===== src/rtl/mac_stream.sv =====
// mac_stream: multi-lane pipelined streaming multiply-accumulate engine.
// Each beat carries LANES signed operand pairs. Products are accumulated per
// lane until a beat marked last, then one dot product per lane is presented
// on a backpressured output register together with its term count.
//
// Optional feature macro: MAC_STREAM_SAT_EN
//   defined   -> lane results saturate to the signed OUT_W range
//   undefined -> lane results are the low OUT_W bits of the accumulator
//
// Pipeline: stage 1 (_p1) registers the products, stage 2 (_p2) holds the
// accumulators, and the output register follows stage 2.
module mac_stream #(
    parameter int DATA_W = 16,
    parameter int K_MAX  = 4,
    parameter int LANES  = 4,
    parameter int OUT_W  = 2 * DATA_W
) (
    input  logic                                      clk,
    input  logic                                      rst,
    input  logic                                      in_valid,
    output logic                                      in_ready,
    input  logic                                      in_last,
    input  logic [LANES*DATA_W-1:0]                   a_in,
    input  logic [LANES*DATA_W-1:0]                   b_in,
    output logic                                      out_valid,
    input  logic                                      out_ready,
    output logic [LANES*OUT_W-1:0]                    out_data,
    output logic [$clog2(K_MAX+1)-1:0]                out_count,
    output logic                                      term_err
);

    localparam int PROD_W = 2 * DATA_W;
    localparam int ACC_W  = 2 * DATA_W + $clog2(K_MAX) + 1;
    localparam int CNT_W  = $clog2(K_MAX + 1);

`ifdef MAC_STREAM_SAT_EN
    // Saturation bounds of the signed OUT_W range, expressed at accumulator width.
    localparam logic signed [ACC_W-1:0] OUT_MIN =
        {{(ACC_W - OUT_W + 1){1'b1}}, {(OUT_W - 1){1'b0}}};
    localparam logic signed [ACC_W-1:0] OUT_MAX = ~OUT_MIN;
`endif

    // Sign-extend a lane product to accumulator width.
    function automatic logic signed [ACC_W-1:0] sext(input logic signed [PROD_W-1:0] p);
        sext = {{(ACC_W - PROD_W){p[PROD_W-1]}}, p};
    endfunction

    // Narrow an accumulator to the output width (saturating or wrapping).
    function automatic logic signed [OUT_W-1:0] narrow(input logic signed [ACC_W-1:0] v);
`ifdef MAC_STREAM_SAT_EN
        if (v > OUT_MAX) begin
            narrow = OUT_MAX[OUT_W-1:0];
        end else if (v < OUT_MIN) begin
            narrow = OUT_MIN[OUT_W-1:0];
        end else begin
            narrow = v[OUT_W-1:0];
        end
`else
        narrow = v[OUT_W-1:0];
`endif
    endfunction

    // Handshake / stall
    logic                       stall;
    logic                       accept;

    // Stage 1: products
    logic signed [PROD_W-1:0]   prod_c [LANES];
    logic signed [PROD_W-1:0]   prod_p1 [LANES];
    logic                       vld_p1;
    logic                       last_p1;

    // Stage 2: accumulators
    logic signed [ACC_W-1:0]    acc_p2 [LANES];
    logic [CNT_W-1:0]           cnt_p2;
    logic                       vld_p2;
    logic                       last_p2;
    logic                       open_p2;

    // Stage 2 next-term bookkeeping
    logic [CNT_W-1:0]           cnt_next;
    logic                       at_max;
    logic                       last_eff;
    logic                       overrun;

    // The pipe only freezes when a finished result cannot leave stage 2.
    assign stall    = out_valid && !out_ready && vld_p2 && last_p2;
    assign in_ready = !rst && !stall;
    assign accept   = in_valid && in_ready;

    // Per-lane signed products at full 2*DATA_W precision.
    always_comb begin
        for (int i = 0; i < LANES; i++) begin
            prod_c[i] = PROD_W'($signed(a_in[i*DATA_W +: DATA_W]))
                      * PROD_W'($signed(b_in[i*DATA_W +: DATA_W]));
        end
    end

    // Term count of the incoming stage-2 term; the K_MAX-th term closes the vector.
    always_comb begin
        cnt_next = open_p2 ? cnt_p2 + CNT_W'(1) : CNT_W'(1);
        at_max   = (cnt_next == CNT_W'(K_MAX));
        last_eff = last_p1 || at_max;
        overrun  = at_max && !last_p1;
    end

    // ---- stage 1 boundary ----
    // Product registers carry data only and need no reset.
    always_ff @(posedge clk) begin
        if (!stall) begin
            for (int i = 0; i < LANES; i++) begin
                prod_p1[i] <= prod_c[i];
            end
        end
    end

    // Stage 1 control: valid and last travel with the products.
    always_ff @(posedge clk) begin
        if (rst) begin
            vld_p1  <= 1'b0;
            last_p1 <= 1'b0;
        end else if (!stall) begin
            vld_p1  <= accept;
            last_p1 <= in_last;
        end
    end

    // ---- stage 2 boundary ----
    // Accumulate; the first term of a vector loads the product directly.
    always_ff @(posedge clk) begin
        if (rst) begin
            for (int i = 0; i < LANES; i++) begin
                acc_p2[i] <= '0;
            end
            cnt_p2   <= '0;
            vld_p2   <= 1'b0;
            last_p2  <= 1'b0;
            open_p2  <= 1'b0;
            term_err <= 1'b0;
        end else if (!stall) begin
            vld_p2 <= vld_p1;
            if (vld_p1) begin
                for (int i = 0; i < LANES; i++) begin
                    acc_p2[i] <= (open_p2 ? acc_p2[i] : '0) + sext(prod_p1[i]);
                end
                cnt_p2  <= cnt_next;
                last_p2 <= last_eff;
                open_p2 <= !last_eff;
                if (overrun) begin
                    term_err <= 1'b1;
                end
            end
        end
    end

    // ---- output register boundary ----
    // Load a finished vector (replacing a draining one), otherwise drain on out_ready.
    always_ff @(posedge clk) begin
        if (rst) begin
            out_valid <= 1'b0;
            out_data  <= '0;
            out_count <= '0;
        end else if (vld_p2 && last_p2 && !stall) begin
            out_valid <= 1'b1;
            for (int i = 0; i < LANES; i++) begin
                out_data[i*OUT_W +: OUT_W] <= narrow(acc_p2[i]);
            end
            out_count <= cnt_p2;
        end else if (out_ready) begin
            out_valid <= 1'b0;
        end
    end

endmodule


===== config.mk =====
export PLATFORM = ihp-sg13g2
export DESIGN_NAME = mac_stream
export DESIGN_NICKNAME = d
export VERILOG_FILES = /design/src/rtl/mac_stream.sv
export SDC_FILE = /design/constraint.sdc
export NUM_CORES = 2
export LEC_CHECK = 0
export BUFFER_PORTS_ARGS = -buffer_cell sg13g2_buf_2
export CAP_MARGIN = 20
export CORE_MARGIN = 35
export CORE_UTILIZATION = 48
export DETAILED_ROUTE_END_ITERATION = 8
export HOLD_SLACK_MARGIN = 0.1
export PLACE_DENSITY = 0.69
export SLEW_MARGIN = 20
export SYNTH_ARGS = -nofsm -noshare
export SYNTH_HDL_FRONTEND = slang
export SYNTH_SLANG_ARGS = --single-unit
export TNS_END_PERCENT = 10

===== constraint.sdc =====
create_clock -name clk -period 5.6 [get_ports clk]
set_input_delay 0.28 -clock clk [delete_from_list [all_inputs] [get_ports clk]]
set_output_delay 0.28 -clock clk [all_outputs]
set_load 0.05 [all_outputs]

==> impl_summary.md <==
Flow run
The max-capacitance violation count is 0.

Global route
The total track usage is about 9.9%. The global-route congestion overflow total is 0. The number of global-route vias before repair is around 73000. The wire length of the first global-routing pass is 467700 um. Entering global routing, the biggest net connects 9 pins. The initial antenna violation count is 1.

Pwr
The highest ir drop seen on vdd is roughly 43 mV. The total power density per cell area is between 200 and 250 nW/um^2. Summed over all cells, the static leakage comes to around 10000 nW. Total power for the finished layout comes to between 30 and 40 mW.

Logic synthesis
The number of synthesized register bits is between 300 and 400. Among all flip-flop cells after synthesis, the most frequent one is sg13g2_dfrbpq_1. By area the synthesized netlist is led by sg13g2_xnor2_1 17%, sg13g2_dfrbpq_1 14%, sg13g2_nand2_1 11%. The top cell type by area accounts for 17.34% of the synthesized area. sg13g2_xnor2_1 takes more of the synthesized area than any other cell. The average size of a mapped cell is ~11 um^2. The cell area that synthesis handed to floorplanning was 140800 um^2. The synthesized instance count is between 10000 and 15000.

The number of different library cells used by synthesis comes to 40. The part of the Yosys area used for sequential elements is 13.82%. For this run, the number of Yosys warnings is 1.

Clock tree
Clock-pin slew was measured on the worst setup and hold paths at about 0.020 ns. The longest clock path from root to sink contains 3 buffers. The clock tree from TritonCTS is built.

The number of gates resized after CTS was 0. The number of sinks on the clock net is ~400. The root buffer cell is sg13g2_buf_16. The H-tree depth reported by CTS is 3. The number of buffers created by CTS is 59. The worst-skew pair later-pin latency is ~0.31 ns.

Run status
The run finished with clean final reports.

Placed design
The worst slack at placement is approximately 0.31 ns. The congestion estimate from routability-driven global placement came to 0.5074. The HPWL after detailed placement is 253300 um. In this run the tool buffered the top-level ports with 266 buffer cells.

STA
The number of max-fanout violations in the final report is 0. The max-slew violation count is 0. Setup repair after global routing left no endpoint under its margin. The number of setup violations in the final report is 0. The portion of the clock cycle consumed by the worst path in the final layout is between 90% and 100%. Headroom to the max-slew limit came out at around 82%. The worst setup margin is ~0.55 ns. The post-route clock skew is 0.01041 ns. For this run, the top clock speed supported by timing is around 200 MHz. The minimum clock period after layout is between 5 and 6 ns.

The worst-case hold slack is between 0.15 and 0.2 ns. Setup total negative slack on the finished layout was measured at 0 ns. For the pin with the worst max-slew slack, the measured transition is between 0.4 and 0.5 ns. The hold violation total from the final report was 0.

Drt
The routed layout has approximately 80000 vias. The final layout contains routed wiring with a total length of approximately 300000 um. The number of iterations in the first detailed-routing pass is 5. The via-per-instance ratio is 6.225. In the routed design, unresolved DRC markers number 0.

The first routing iteration left between 5000 and 6000 violations. After detailed routing, the average wire length per cell comes to between 20 and 25 um. The count of nets left with antenna violations once routing finished came out at 0.

Die
The die span in x is 611.5 um. The starting density of the core is 48.43%. For this design the top-level I/O count stands at ~270.

The flow inserted 0 tap cells. In this run the core area contains between 100 and 150 standard-cell rows. The die footprint is 374000 um^2. The core box area is between 200000 and 300000 um^2.

The die is 611.5 um tall.

Critical path
The worst register-to-register path begins at open_p2$_SDFFE_PP0P_. The slowest stage of the critical path is the sg13g2_a221oi_1 cell. The delay of the slowest cell on the worst path is 0.39 ns. The type of the setup path with the least slack is in -> reg. The worst-case register-to-register setup slack is approximately 0.67 ns. The critical path's top delay family is compound AO/OA/AOI/OAI gates. The destination of the worst register-to-register timing path is acc_p2[0][30]$_SDFFCE_PN0P_. For the worst setup path, the data arrival time is between 5 and 6 ns. The largest fanout on the critical path is 8. In this design, the critical path's most frequently occurring cell is sg13g2_o21ai_1. The required time reported for the critical path endpoint is between 5 and 6 ns. The worst setup path is captured at a flop. The type of element launching the critical path is an input pin. The count of cells along the worst register-to-register path is 33. The buffer and inverter count on the worst path is 4.

Hold path
The path with the worst hold slack has its endpoint at last_p1$_SDFFE_PP0N_. The worst hold path was traced through 3 stages. The startpoint of the lowest-slack hold path is in_last. The worst hold path belongs to the class in -> reg.

Layout
Cells fill 47.99% of the core in the end. The area overhead of the layout relative to synthesis is -0.9232%. The proportion of layout cells with a drive suffix above 1 is between 3 and 4%. In the layout the commonest cells are 2075 x sg13g2_nand2_1, 1681 x sg13g2_xnor2_1, 1326 x sg13g2_o21ai_1. The net count of the finished layout is 12660. The commonest non-fill, non-tap cell in the layout is sg13g2_nand2_1.
synth_stat cells, types with 2 or more instances:
| master | instances |
|---|---|
| sg13g2_a21o_1 | 237 |
| sg13g2_a21oi_1 | 945 |
| sg13g2_a21oi_2 | 14 |
| sg13g2_a221oi_1 | 112 |
| sg13g2_a22oi_1 | 295 |
| sg13g2_and2_1 | 377 |
| sg13g2_and3_1 | 61 |
| sg13g2_and4_1 | 21 |
| sg13g2_buf_1 | 1066 |
| sg13g2_buf_16 | 2 |
| sg13g2_buf_2 | 228 |
| sg13g2_buf_4 | 172 |
| sg13g2_buf_8 | 118 |
| sg13g2_dfrbpq_1 | 397 |
| sg13g2_inv_1 | 353 |
| sg13g2_mux2_1 | 145 |
| sg13g2_nand2_1 | 2075 |
| sg13g2_nand2_2 | 18 |
| sg13g2_nand2b_1 | 252 |
| sg13g2_nand3_1 | 228 |
| sg13g2_nand3b_1 | 51 |
| sg13g2_nand4_1 | 113 |
| sg13g2_nor2_1 | 1035 |
| sg13g2_nor2_2 | 10 |
| sg13g2_nor2b_1 | 215 |
| sg13g2_nor3_1 | 139 |
| sg13g2_nor3_2 | 3 |
| sg13g2_nor4_1 | 25 |
| sg13g2_nor4_2 | 6 |
| sg13g2_o21ai_1 | 1326 |
| sg13g2_or2_1 | 302 |
| sg13g2_or3_1 | 42 |
| sg13g2_or4_1 | 10 |
| sg13g2_xnor2_1 | 1681 |
| sg13g2_xor2_1 | 536 |
per-stage QoR:
stage	cell area (um^2)	instances
after CTS	139400	12530
after detailed placement	136500	12460
after global routing	139500	12530
after global placement	136500	12460
after floorplan	143600	13010
final	139500	12530
final cells by class:
class | instances | area, um^2
Inverter | 354 | 1929
Sequential cell | 397 | 19450
Multi-Input combinational cell | 10280 | 104200
Clock buffer | 65 | 2948
Timing Repair Buffer | 1038 | 8050
Fill cell | 18220 | 151200
Antenna cell | 1 | 5.443
Tie cell | 397 | 2881
Clock inverter | 2 | 12.70
tightest hold or removal path: stages:
cell and delay [ns]:
sg13g2_buf_2 0.08, sg13g2_nand2_1 0.04, sg13g2_a21oi_1 0.05
worst max-delay path by stage:
| stage | startpoint | endpoint | slack [ns] | cells past startpoint |
|---|---|---|---|---|
| floorplan | a_in[4] | prod_p1[0][31]$_DFFE_PN_ | 1.25 | 40 |
| global placement | a_in[2] | prod_p1[0][31]$_DFFE_PN_ | 0.43 | 35 |
| detailed placement | a_in[48] | prod_p1[3][29]$_DFFE_PN_ | 0.31 | 36 |
| CTS | b_in[21] | prod_p1[1][31]$_DFFE_PN_ | 0.68 | 34 |
| global route | prod_p1[3][0]$_DFFE_PN_ | acc_p2[0][136]$_SDFFCE_PN0P_ | 0.12 | 32 |
| finish | b_in[17] | prod_p1[1][31]$_DFFE_PN_ | 0.55 | 34 |
power breakdown:
part	switching [mW]	internal, mW	total (mW)
Clock	0.922	1.69	2.62
Combinational	13.1	10.5	23.6
Sequential	0.594	5.63	6.22
flip-flops by register name (all words and copies together) (netlist names):
| signal | count |
|---|---|
| term_err | 1 |
| vld_p1 | 1 |
| vld_p2 | 1 |
| out_valid | 1 |
| prod_p1 | 128 |
| open_p2 | 1 |
| acc_p2 | 128 |
| out_count | 3 |
| last_p1 | 1 |
| out_data | 128 |
| cnt_p2 | 3 |
| last_p2 | 1 |
layer usage:
layer / wire length [um] / part of all wire (%) / global-route usage, %
Metal3: 122600 / 41 / 14.77
Metal4: 18320 / 6.1 / 0.4582
Metal2: 159000 / 53 / 25.36
Metal5: 15 / 0.0050 / 0
cells by family (layout without fill, tap and decap cells):
family / Yosys count / in the layout / synth area share [%]
AOI/OAI and AO/OA: 2930 / 2930 / 20.36
xor gates and xnor gates: 2217 / 2217 / 22.86
buffers and inverters: 1941 / 1459 / 12.16
DFF: 397 / 397 / 13.82
muxes: 145 / 145 / 1.869
other: 1 / 398 / 0.005157
and+or+nand+nor: 4984 / 4984 / 28.92
what timing repair did:
action                    4_1_cts  5_1_grt
hold endpoints to repair        0        1
hold buffers                    0        1
setup buffers                   0        0
(Power assumes the default switching activity.)
